### config.mk
export PLATFORM = ihp-sg13g2
export DESIGN_NAME = hazard_stall_unit
export DESIGN_NICKNAME = d
export VERILOG_FILES = /design/src/rtl/hazard_stall_unit.sv
export SDC_FILE = /design/constraint.sdc
export NUM_CORES = 1
export LEC_CHECK = 0
export ABC_AREA = 1
export BUFFER_PORTS_ARGS = -buffer_cell sg13g2_buf_2
export CAP_MARGIN = 15
export CORE_MARGIN = 24
export CORE_UTILIZATION = 40
export CTS_CLUSTER_DIAMETER = 40
export DETAILED_ROUTE_END_ITERATION = 8
export GPL_ROUTABILITY_DRIVEN = 0
export HOLD_SLACK_MARGIN = 0.03
export MAX_ROUTING_LAYER = Metal4
export PLACE_DENSITY = 0.67
export SETUP_SLACK_MARGIN = 0.4
export SYNTH_ARGS = -nofsm -noshare
export SYNTH_HDL_FRONTEND = slang
export SYNTH_SLANG_ARGS = --single-unit
### constraint.sdc
create_clock -name clk -period 1.8 [get_ports clk]
set_clock_uncertainty 0.2 [all_clocks]
set_input_delay 0.36 -clock clk [delete_from_list [all_inputs] [get_ports clk]]
set_output_delay 0.36 -clock clk [all_outputs]
set_load 0.02 [all_outputs]
### src/rtl/hazard_stall_unit.sv
// Load-use / multi-cycle stall and branch-flush control for the ID stage.
// Ports: ctrl_in/ctrl_out bundle, ID/EX hazard operands, stall/flush enables, perf counters.
module hazard_stall_unit #(
  parameter int CTRL_W       = 8,
  parameter int REG_AW       = 5,
  parameter int LU_STALL_CYC = 1,
  parameter int CNT_W        = 16
) (
  input  logic              clk,
  input  logic              rst_n,
  input  logic [CTRL_W-1:0] ctrl_in,
  output logic [CTRL_W-1:0] ctrl_out,
  input  logic [REG_AW-1:0] id_rs1,
  input  logic [REG_AW-1:0] id_rs2,
  input  logic              id_use_rs1,
  input  logic              id_use_rs2,
  input  logic [REG_AW-1:0] ex_rd,
  input  logic              ex_mem_read,
  input  logic              branch_taken,
  input  logic              ext_stall,
  output logic              pc_write,
  output logic              ifid_write,
  output logic              ifid_flush,
  output logic              bubble,
  output logic [CNT_W-1:0]  stall_cnt,
  output logic [CNT_W-1:0]  flush_cnt
);

  typedef enum logic [1:0] {
    RUN      = 2'd0,
    LU_HOLD  = 2'd1,
    EXT_HOLD = 2'd2
  } state_t;

  localparam logic [1:0] REM_INIT = 2'(LU_STALL_CYC - 1);

  state_t     state, state_nx;
  logic [1:0] rem, rem_nx;

  logic lu;
  logic hold_lu;
  logic do_flush, do_ext, do_hold, do_lu;
  logic stall;

  assign lu = ex_mem_read && (ex_rd != '0) &&
              ((id_use_rs1 && (id_rs1 == ex_rd)) ||
               (id_use_rs2 && (id_rs2 == ex_rd)));

  // An EXT_HOLD that interrupted a load-use hold resumes it.
  assign hold_lu = (state == LU_HOLD) ||
                   ((state == EXT_HOLD) && (rem != 2'd0));

  // One-hot action terms in priority order.
  assign do_flush = branch_taken;
  assign do_ext   = ext_stall & ~branch_taken;
  assign do_hold  = hold_lu & ~branch_taken & ~ext_stall;
  assign do_lu    = lu & ~hold_lu & ~branch_taken & ~ext_stall;
  assign stall    = do_ext | do_hold | do_lu;

  always_ff @(posedge clk or negedge rst_n) begin
    if (!rst_n) begin
      state <= RUN;
      rem   <= 2'd0;
    end else begin
      state <= state_nx;
      rem   <= rem_nx;
    end
  end

  always_comb begin
    state_nx = RUN;
    rem_nx   = rem;
    unique case (1'b1)
      do_flush: begin
        state_nx = RUN;
        rem_nx   = 2'd0;
      end
      do_ext: begin
        state_nx = EXT_HOLD;
      end
      do_hold: begin
        if (rem <= 2'd1) begin
          state_nx = RUN;
          rem_nx   = 2'd0;
        end else begin
          state_nx = LU_HOLD;
          rem_nx   = rem - 2'd1;
        end
      end
      do_lu: begin
        if (LU_STALL_CYC == 1) begin
          state_nx = RUN;
          rem_nx   = 2'd0;
        end else begin
          state_nx = LU_HOLD;
          rem_nx   = REM_INIT;
        end
      end
      default: begin
        state_nx = RUN;
        rem_nx   = 2'd0;
      end
    endcase
  end

  always_comb begin
    pc_write   = 1'b0;
    ifid_write = 1'b0;
    ifid_flush = 1'b0;
    bubble     = 1'b1;
    ctrl_out   = '0;
    if (rst_n) begin
      pc_write   = ~stall;
      ifid_write = ~stall;
      ifid_flush = do_flush;
      bubble     = stall | do_flush;
      ctrl_out   = (stall | do_flush) ? '0 : ctrl_in;
    end
  end

  always_ff @(posedge clk or negedge rst_n) begin
    if (!rst_n) begin
      stall_cnt <= '0;
      flush_cnt <= '0;
    end else begin
      if (!pc_write && (stall_cnt != '1))
        stall_cnt <= stall_cnt + 1'b1;
      if (do_flush && (flush_cnt != '1))
        flush_cnt <= flush_cnt + 1'b1;
    end
  end

endmodule

==> metrics.yaml, run 1 <==
dr_wl_metal4_um: 247
io_pins: 74
synth_top_area_share_pct: 44.90
synth_cells: 279
cap_violations: 0
fanout_violations: 0
slew_violations: 0
timing.final.ws_setup_ps: 18.11
drive_above_1_share_pct: 45.00
r2r_slack_ps: 120
fin_area_um2: 5817
use_metal2_pct: 16.67
fmax_mhz: 561.2
n_tap_cell: 0
die_w_um: 147.1
rows: 25
drc_errors: 0
antenna_cells: 0
via_count: 2216
wirelength_metal2_um: 5911
placed_area_um2: 4821
drt-total-wl_um: 9743
total_power_mw: 2.271
yosys.area.top_type: "dfrbpq_1"
worstMarginPinSlew_ps: 232.9
startpoint_type: "primary input"
p_per_area_nw_per_um2: 390.5
routed-wl-metal3_um: 3584
final_nets: 445
cp.required_ps: 1240
area_delta_synth_final_pct: 48.08
antenna_left: 0
io_buffers: 73
cts_root_buf: "buf_4"
via_per_inst: 5.276
ys_seq_elements: 36
grt_use_total_pct: 8.493
synth_cell_types: 24
start_util_pct: 42.04
fin_crit_sh_pct: 98.99
cp_data_arrival_time_ps: 1220
max_stage_delay_ps: 150
clkSinkCount: 36
use_metal3_pct: 8.734
synth_seq_area_share_pct: 44.90
ys_warn_count: 1
cts_buffers: 9
drt_iter0_markers: 112
holdBufCountCts: 0
antenna_found_initial: 0
multi_input_area_um2: 2121
fin_crit_ps: 1782
drtPass1Iterations: 4
relSlewSlack_pct: 90.71
hp-class: "reg2reg"
place_ws_ps: 14.95
grt_pass1_vias: 2209
yosysMostFrequentCell: "nand2_1"
setup_violations: 0
syn_nets: 309
clk_pin_slew_ps: 40
path_cells: "buf_2 -> nor2_1 -> nor3_2 -> nand3_1 -> nand2_1 -> nand2_2 -> nand3_1 -> buf_8 -> nor2b_2 -> buf_8"
insertion_delay_ps: 230
dp_hpwl_um: 7065
cts_buffer_depth: 2
ir_drop_v: 0.003125
htree_levels: 3
die_area_um2: 21640
gr-total-overflow: 0
cp-end-kind: "output port"
regArea_um2: 1780
power_leakage_nw: 261.5
grt_max_degree: 9
rsz0062_at_grt: "yes"
wl_per_cell_um: 23.20
grt_pass1_wl_um: 14640
netlist_top_cells_count: "nand2_1, nand3_1, dfrbpq_1"
use_metal4_pct: 0
finalHoldViolCount: 0
synthTopCellsByArea: "dfrbpq_1, nand2_1, nand3_1"
worstPathMaxFanout: 8
fin_hold_ws_ps: 104.7
syn_area_um2: 3928
ys.flop_type: "dfrbpq_1"
outcome: "completed"
cts_tree: "built"
avgSynthCellArea_um2: 14.08
critPathKind: "in2out"
cp_slowest_cell: "nand3_1"
core_area_um2: 9344
fill_cells: 513
dieHeight_um: 147.1
gr-max-usage-layer: "Metal2"
-- sequential cells by signal, indices dropped and copies added (netlist names) --
register	count
rem	2
flush_cnt	16
state	2
stall_cnt	16
-- placed cells by master (no fill, tap or decap), types with 3 or more instances in the layout --
cell type	netlist	layout
buf_2	3	63
nand2_2	13	53
buf_1	5	48
nand3_1	38	38
inv_1	31	30
dfrbpq_1	36	27
buf_8	1	23
nand2_1	56	16
nor2_1	16	13
nor2b_1	20	11
buf_4	1	11
o21ai_1	9	9
nor3_2	6	9
xnor2_1	9	9
nor2b_2	0	9
dfrbpq_2	0	9
xor2_1	8	8
a21oi_1	8	7
nand2b_1	5	5
nand4_1	4	4
inv_2	0	4
nor2_2	0	3
-- worst max-delay path: cells and delay by family --
kind	cells	cell delay, ps
buffers and inverters	3	310
and+or+nand+nor	7	550
-- worst paths after layout --
check / from / endpoint / cells after the start
worst max-delay path: ex_rd[1] / ctrl_out[5] / 10
worst min-delay path: stall_cnt[8] / stall_cnt[8] / 2
worst max register to register: flush_cnt[1] / flush_cnt[6] / 11
worst min register to register: stall_cnt[8] / stall_cnt[8] / 2
max in group asynchronous: rst_n / flush_cnt[14] / 4
min in group asynchronous: rst_n / flush_cnt[4] / 2
-- area by class of cell --
cell class / count / area share, %
Inverter: 31 / 3.119
Clock inverter: 4 / 0.3743
Timing Repair Buffer: 135 / 26.82
Sequential cell: 36 / 30.60
Multi-Input combinational cell: 202 / 36.46
Clock buffer: 12 / 2.620
-- where the power goes --
group	total (mW)	internal (mW)	switching [mW]
logic	0.563	0.266	0.296
registers	1.30	1.23	0.0659
clock network	0.411	0.208	0.203
-- what timing repair did --
item,in CTS,in global routing
gates cloned,0,0
resized for setup,55,32
pin swaps,30,13
setup buffers,26,7
endpoints found under the setup margin,43,43
-- stage by stage --
stage               setup TNS, ps  std cells  utilization [%]
CTS                             0        413            60.16
finish                          0        420            62.25
global route               -362.4        420            62.25
global placement                0        371            51.59
floorplan                   -2852        279                -
detailed placement              0        371            51.59
-- routing by layer --
| layer | share of wire, % | vias up |
|---|---|---|
| Metal5 | 0 | - |
| Metal1 | - | 1200 |
| Metal2 | 61 | 952 |
| Metal4 | 2.5 | 0 |
| Metal3 | 37 | 64 |
-- cell families after synthesis --
logic type / Yosys count / share of synthesized area (%)
AOI/OAI and AO/OA: 19 / 4.572
xor gates and xnor gates: 17 / 6.282
buffers and inverters: 41 / 6.882
DFF: 36 / 44.90
muxes: 1 / 0.4619
and+or+nand+nor: 165 / 36.91
Note: power is estimated with default switching activity, not from simulation.
==> run 2: changes to the inputs <==
--- a/config.mk
+++ b/config.mk
@@ -15,7 +15,7 @@
 export GPL_ROUTABILITY_DRIVEN = 0
 export HOLD_SLACK_MARGIN = 0.03
 export MAX_ROUTING_LAYER = Metal4
-export PLACE_DENSITY = 0.67
+export PLACE_DENSITY = 0.77
 export SETUP_SLACK_MARGIN = 0.4
 export SYNTH_ARGS = -nofsm -noshare
 export SYNTH_HDL_FRONTEND = slang
==> run 2 against run 1 <==
Compared with the run above:
- sequential power about the same
- core utilization about the same
- combinational power decreased by 3%
- clock power decreased by 2%
- via count about the same
- die area unchanged
- largest cell class unchanged
- highest routed layer unchanged
==> metrics.yaml, run 2 (synthesis results as in run 1) <==
cts_buffer_depth: 2
timing.final.ws_setup_ps: 42.65
n_tap_cell: 0
r2r_cells: 13
via_per_inst: 5.168
drc_errors: 0
rsz0062_at_grt: "yes"
cap_violations: 0
hp-class: "reg2reg"
fanout_violations: 0
io_pins: 74
dr_wl_metal4_um: 341
area_delta_synth_final_pct: 47.99
power_switching_mw: 0.5512
reg2reg_to: "stall_cnt[9]"
finalHoldViolCount: 0
dieHeight_um: 147.1
fin_area_um2: 5813
clk_pin_slew_ps: 40
core_area_um2: 9344
setup_violations: 0
fill_cells: 496
placed_area_um2: 4846
ir_drop_v: 0.006761
internal-power_mw: 1.697
die_w_um: 147.1
power_switching_share_pct: 24.52
insertion_delay_ps: 230
outcome: "completed"
startpoint_type: "register"
r2r_slack_ps: 80
p_comb_share_pct: 24.3
routed-wl-metal3_um: 3531
fin_crit_ps: 1757
io_buffers: 73
cts_buffers: 9
dp_hpwl_um: 7267
drtPass1Iterations: 4
grt_pass1_vias: 2275
max_stage_delay_ps: 190
drt_iter0_markers: 135
grt_use_total_pct: 8.718
final_common_cell: "buf_2"
power_leakage_nw: 264.3
wl_per_cell_um: 22.71
crit-reg2reg-launch: "stall_cnt[0]"
wirelength_metal2_um: 5869
htree_levels: 3
gr-total-overflow: 0
drt-total-wl_um: 9742
grt_max_degree: 9
cp.required_ps: 1240
worstSetupEndpoint: "ctrl_out[1]"
fin_crit_sh_pct: 97.63
cp_common_cell: "buf_8"
antenna_cells: 0
start_util_pct: 42.04
die_area_um2: 21640
worstPathMaxFanout: 8
crit_path_start: "rem[0]"
place_ws_ps: -129.6
rows: 25
fmax_mhz: 569.0
drive_above_1_share_pct: 42.42
antenna_left: 0
path_cells: "o21ai_1 -> mux2_1 -> and3_1 -> nand3_1 -> buf_8 -> nor2b_2 -> buf_8"
p_per_area_nw_per_um2: 386.8
largestRegisters: "flush_cnt x16, stall_cnt x16"
cts_root_buf: "buf_4"
cp_slowest_cell: "dfrbpq_2"
critPathKind: "reg2out"
via_count: 2217
cp_data_arrival_time_ps: 1200
p_clk_share_pct: 18.0
cp-end-kind: "output port"
antenna_found_initial: 0
cts_tree: "built"
grt_pass1_wl_um: 15130
worstMarginPinSlew_ps: 231.4
slew_violations: 0
layout_common_cells: "buf_2, buf_1, nand3_1"
seq_power_share_pct: 57.7
relSlewSlack_pct: 90.77
final_nets: 454
clkSinkCount: 36
run 2: repair_timing:
action                     in CTS  in global routing
hold buffers                    0                  0
pin swaps                      39                 14
setup endpoints to repair      43                 43
setup buffers                  31                  9
gates resized for setup        50                 25
run 2: routing by layer:
metal   part of all wire, %  vias up  global-route usage, %
Metal5                    0        -                      -
Metal4                  3.5        0                 0.3386
Metal3                   36       43                  8.506
Metal2                   60      947                  17.37
Metal1                    -     1227                      -
run 2: through the flow:
stage | hold slack [ps] | instances | setup TNS (ps) | utilization, % | power, mW
global route | 126.7 | 429 | -1496 | 62.21 | 2.364
detailed placement | 94.29 | 373 | -986.4 | 51.86 | 1.764
CTS | 104.9 | 420 | 0 | 60.06 | 2.234
finish | 105.0 | 429 | 0 | 62.21 | 2.248
global placement | 84.99 | 372 | 0 | 51.79 | 1.753
floorplan | 78.86 | 279 | -2852 | - | 1.580
run 2: how the worst min path moves through the flow:
stage	from	to	slack [ps]	cells past startpoint
6_report	stall_cnt[11]	stall_cnt[11]	110	2
5_1_grt	stall_cnt[11]	stall_cnt[11]	130	2
4_1_cts	stall_cnt[11]	stall_cnt[11]	100	2
3_5_place_dp	stall_cnt[11]	stall_cnt[11]	90	2
3_3_place_gp	stall_cnt[11]	stall_cnt[11]	80	2
2_1_floorplan	rem[1]	rem[1]	80	2
run 2: area by class of cell:
cell class	instances	area [µm²]	area share, %
Multi-Input combinational cell	202	2061	35.46
Inverter	31	185.1	3.184
Clock inverter	4	21.77	0.3745
Sequential cell	36	1782	30.65
Timing Repair Buffer	144	1611	27.72
Clock buffer	12	152.4	2.622
run 2: power groups by stage:
stage          Clock, mW  Sequential [mW]  Combinational (mW)
6_report           0.404             1.30               0.546
5_1_grt            0.460             1.31               0.598
4_1_cts            0.419             1.30               0.518
3_5_place_dp           0             1.32               0.440
3_3_place_gp           0             1.32               0.437
2_1_floorplan          0             1.37               0.211
run 2: worst max-delay path: cells and delay by family (launching register included):
family / cells / cell delay, ps
mux: 1 / 120
buf+inv: 2 / 220
simple gates: 3 / 360
compound gates: 1 / 90
flops: 1 / 190
==> run 3: changes to the inputs <==
--- a/config.mk
+++ b/config.mk
@@ -5,7 +5,6 @@
 export SDC_FILE = /design/constraint.sdc
 export NUM_CORES = 1
 export LEC_CHECK = 0
-export ABC_AREA = 1
 export BUFFER_PORTS_ARGS = -buffer_cell sg13g2_buf_2
 export CAP_MARGIN = 15
 export CORE_MARGIN = 24
@@ -15,7 +14,7 @@
 export GPL_ROUTABILITY_DRIVEN = 0
 export HOLD_SLACK_MARGIN = 0.03
 export MAX_ROUTING_LAYER = Metal4
-export PLACE_DENSITY = 0.77
+export PLACE_DENSITY = 0.79
 export SETUP_SLACK_MARGIN = 0.4
 export SYNTH_ARGS = -nofsm -noshare
 export SYNTH_HDL_FRONTEND = slang
==> run 3 against run 2 <==
Compared with the run above:
- the run now ends with setup timing unresolved
- first-iteration DRC count decreased by 39%
- count of clock-buffer cells in the layout decreased by 3
- die area decreased by 8.1%
==> metrics.yaml, run 3 <==
outcome: "finished with violations"
violations: "setup timing"
total_power_mw: 2.453
cp_top_family: "simple AND/OR/NAND/NOR gates"
grt_pass1_wl_um: 11600
routed-wl-metal3_um: 3723
wl_per_cell_um: 25.89
syn_nets: 225
io_pins: 74
fmax_mhz: 546.3
setup_tns_ps: -193.8
finalHoldViolCount: 0
grt_pass1_vias: 1707
max_stage_delay_ps: 160
drtPass1Iterations: 4
rsz0062_at_grt: "yes"
cts_buffers: 9
worstMarginPinSlew_ps: 250.8
ir_drop_v: 0.005343
r2r_cells: 12
critPathKind: "in2out"
avgSynthCellArea_um2: 17.76
timing.final.ws_setup_ps: -30.60
via_count: 1659
p_per_area_nw_per_um2: 509.9
setup_violations: 8
synth_cell_types: 29
start_util_pct: 43.01
ys_warn_count: 1
wirelength_metal2_um: 3937
synth_top_area_share_pct: 50.92
cp_slowest_cell: "nor4_2"
htree_levels: 3
cp.required_ps: 1240
synth_seq_area_share_pct: 50.92
crit-reg2reg-launch: "state[0]"
cap_violations: 0
worstPathMaxFanout: 8
antenna_left: 0
fill_cells: 415
power_leakage_nw: 241.3
dr_wl_metal4_um: 81
path_cells: "buf_16 -> xor2_1 -> nor4_2 -> a22oi_1 -> o21ai_1 -> nor2_2 -> buf_8 -> and2_2 -> buf_8"
cts_tree: "built"
utilization_pct: 59.72
regArea_um2: 1774
fin_crit_sh_pct: 101.7
die_w_um: 141.1
die_area_um2: 19900
slew_violations: 0
syn_area_um2: 3464
multi_input_area_um2: 1560
fin_crit_ps: 1831
reg2reg_to: "stall_cnt[15]"
synthTopCellsByArea: "dfrbpq_1, xnor2_1, xor2_1"
r2r_slack_ps: 230
grt_max_degree: 9
fanout_violations: 0
netlist_top_cells_count: "dfrbpq_1, xnor2_1, inv_1"
gr-total-overflow: 0
rows: 23
antenna_cells: 0
dp_hpwl_um: 6113
n_tap_cell: 0
hp-class: "reg2reg"
startpoint_type: "primary input"
synth_cells: 195
drt-total-wl_um: 7742
cp_common_cell: "buf_8"
drc_errors: 0
layout_common_cells: "buf_2, dfrbpq_1, inv_1"
fin_hold_ws_ps: 85.24
whs_endpoint: "flush_cnt[10]"
cp-end-kind: "output port"
dieHeight_um: 141.1
cp_data_arrival_time_ps: 1270
via_per_inst: 5.548
grt_use_total_pct: 7.446
core_area_um2: 8054
highest_layer: "Metal4"
holdPathStages: 1
insertion_delay_ps: 220
clkSinkCount: 36
largestRegisters: "flush_cnt x16, stall_cnt x16"
min_from: "flush_cnt[10]"
area_delta_synth_final_pct: 38.87
antenna_found_initial: 0
yosysMostFrequentCell: "dfrbpq_1"
yosys.area.top_type: "dfrbpq_1"
ys.flop_type: "dfrbpq_1"
ys_seq_elements: 36
final_common_cell: "buf_2"
drive_above_1_share_pct: 37.79
crit_buf_inv: 3
clk_pin_slew_ps: 40
relSlewSlack_pct: 90.00
cts_root_buf: "buf_4"
io_buffers: 73
drt_iter0_markers: 82
final_nets: 327
cts_buffer_depth: 2
-- run 3: cell count changes after synthesis, sizes merged, moves of 9 or more --
cell / delta
xnor2: +10
nand2: -57
nor2b: -20
and2: +17
nand3: -26
inv: -14
nand4: +9
-- run 3: worst register-to-register path, stage delays in order (launching register included) --
cell and delay, ps:
dfrbpq_1 180, nand2b_1 90, or2_1 110, and4_1 90
o21ai_1 70, buf_2 130, buf_1 70, buf_2 80
buf_8 80, buf_8 70, nand3_1 90, buf_1 100
o21ai_1 80
-- run 3: layout make-up --
type,count,area share (%)
Multi-Input combinational cell,136,32.44
Timing Repair Buffer,97,25.54
Inverter,17,1.962
Clock inverter,4,0.4527
Sequential cell,36,36.89
Clock buffer,9,2.716
-- run 3: cells by family after synthesis --
family                 synth area share, %
AND/OR/NAND/NOR                      24.04
flip-flops                           50.92
XOR/XNOR                             13.83
buffers and inverters                4.715
AO/OA/AOI/OAI                        2.827
multiplexers                         3.667
-- run 3: timing repair --
item | 4_1_cts | 5_1_grt
resized for setup | 29 | 12
pin swaps | 12 | 11
endpoints found under the setup margin | 38 | 37
hold buffers | 0 | 0
setup buffers | 5 | 4
-- run 3: per-stage QoR --
stage	instance area (µm²)	cells	setup slack, ps
2_1_floorplan	3485	195	60.13
3_3_place_gp	4202	277	-83.00
3_5_place_dp	4202	277	-118.2
4_1_cts	4707	295	-53.47
5_1_grt	4810	299	-114.1
6_report	4810	299	-30.60
-- run 3: worst max-delay path by stage --
| stage | start | endpoint | slack, ps | cells after the start |
|---|---|---|---|---|
| after floorplan | ex_rd[0] | pc_write | 60 | 8 |
| after global placement | ex_rd[0] | pc_write | -80 | 8 |
| after detailed placement | ex_rd[0] | pc_write | -120 | 8 |
| after CTS | id_rs1[4] | ctrl_out[5] | -50 | 9 |
| after global routing | id_rs1[4] | ctrl_out[2] | -110 | 9 |
| final | id_rs1[4] | ctrl_out[2] | -30 | 9 |
-- run 3: per-layer routing --
layer / vias to the layer above / track usage, %
Metal4: 0 / 0
Metal2: 754 / 12.83
Metal1: 889 / -
Metal3: 16 / 9.023
Metal5: - / -
-- run 3: power breakdown --
group | total, mW | switching (mW) | internal [mW]
Combinational | 0.600 | 0.310 | 0.290
Clock | 0.367 | 0.178 | 0.189
Sequential | 1.49 | 0.130 | 1.36
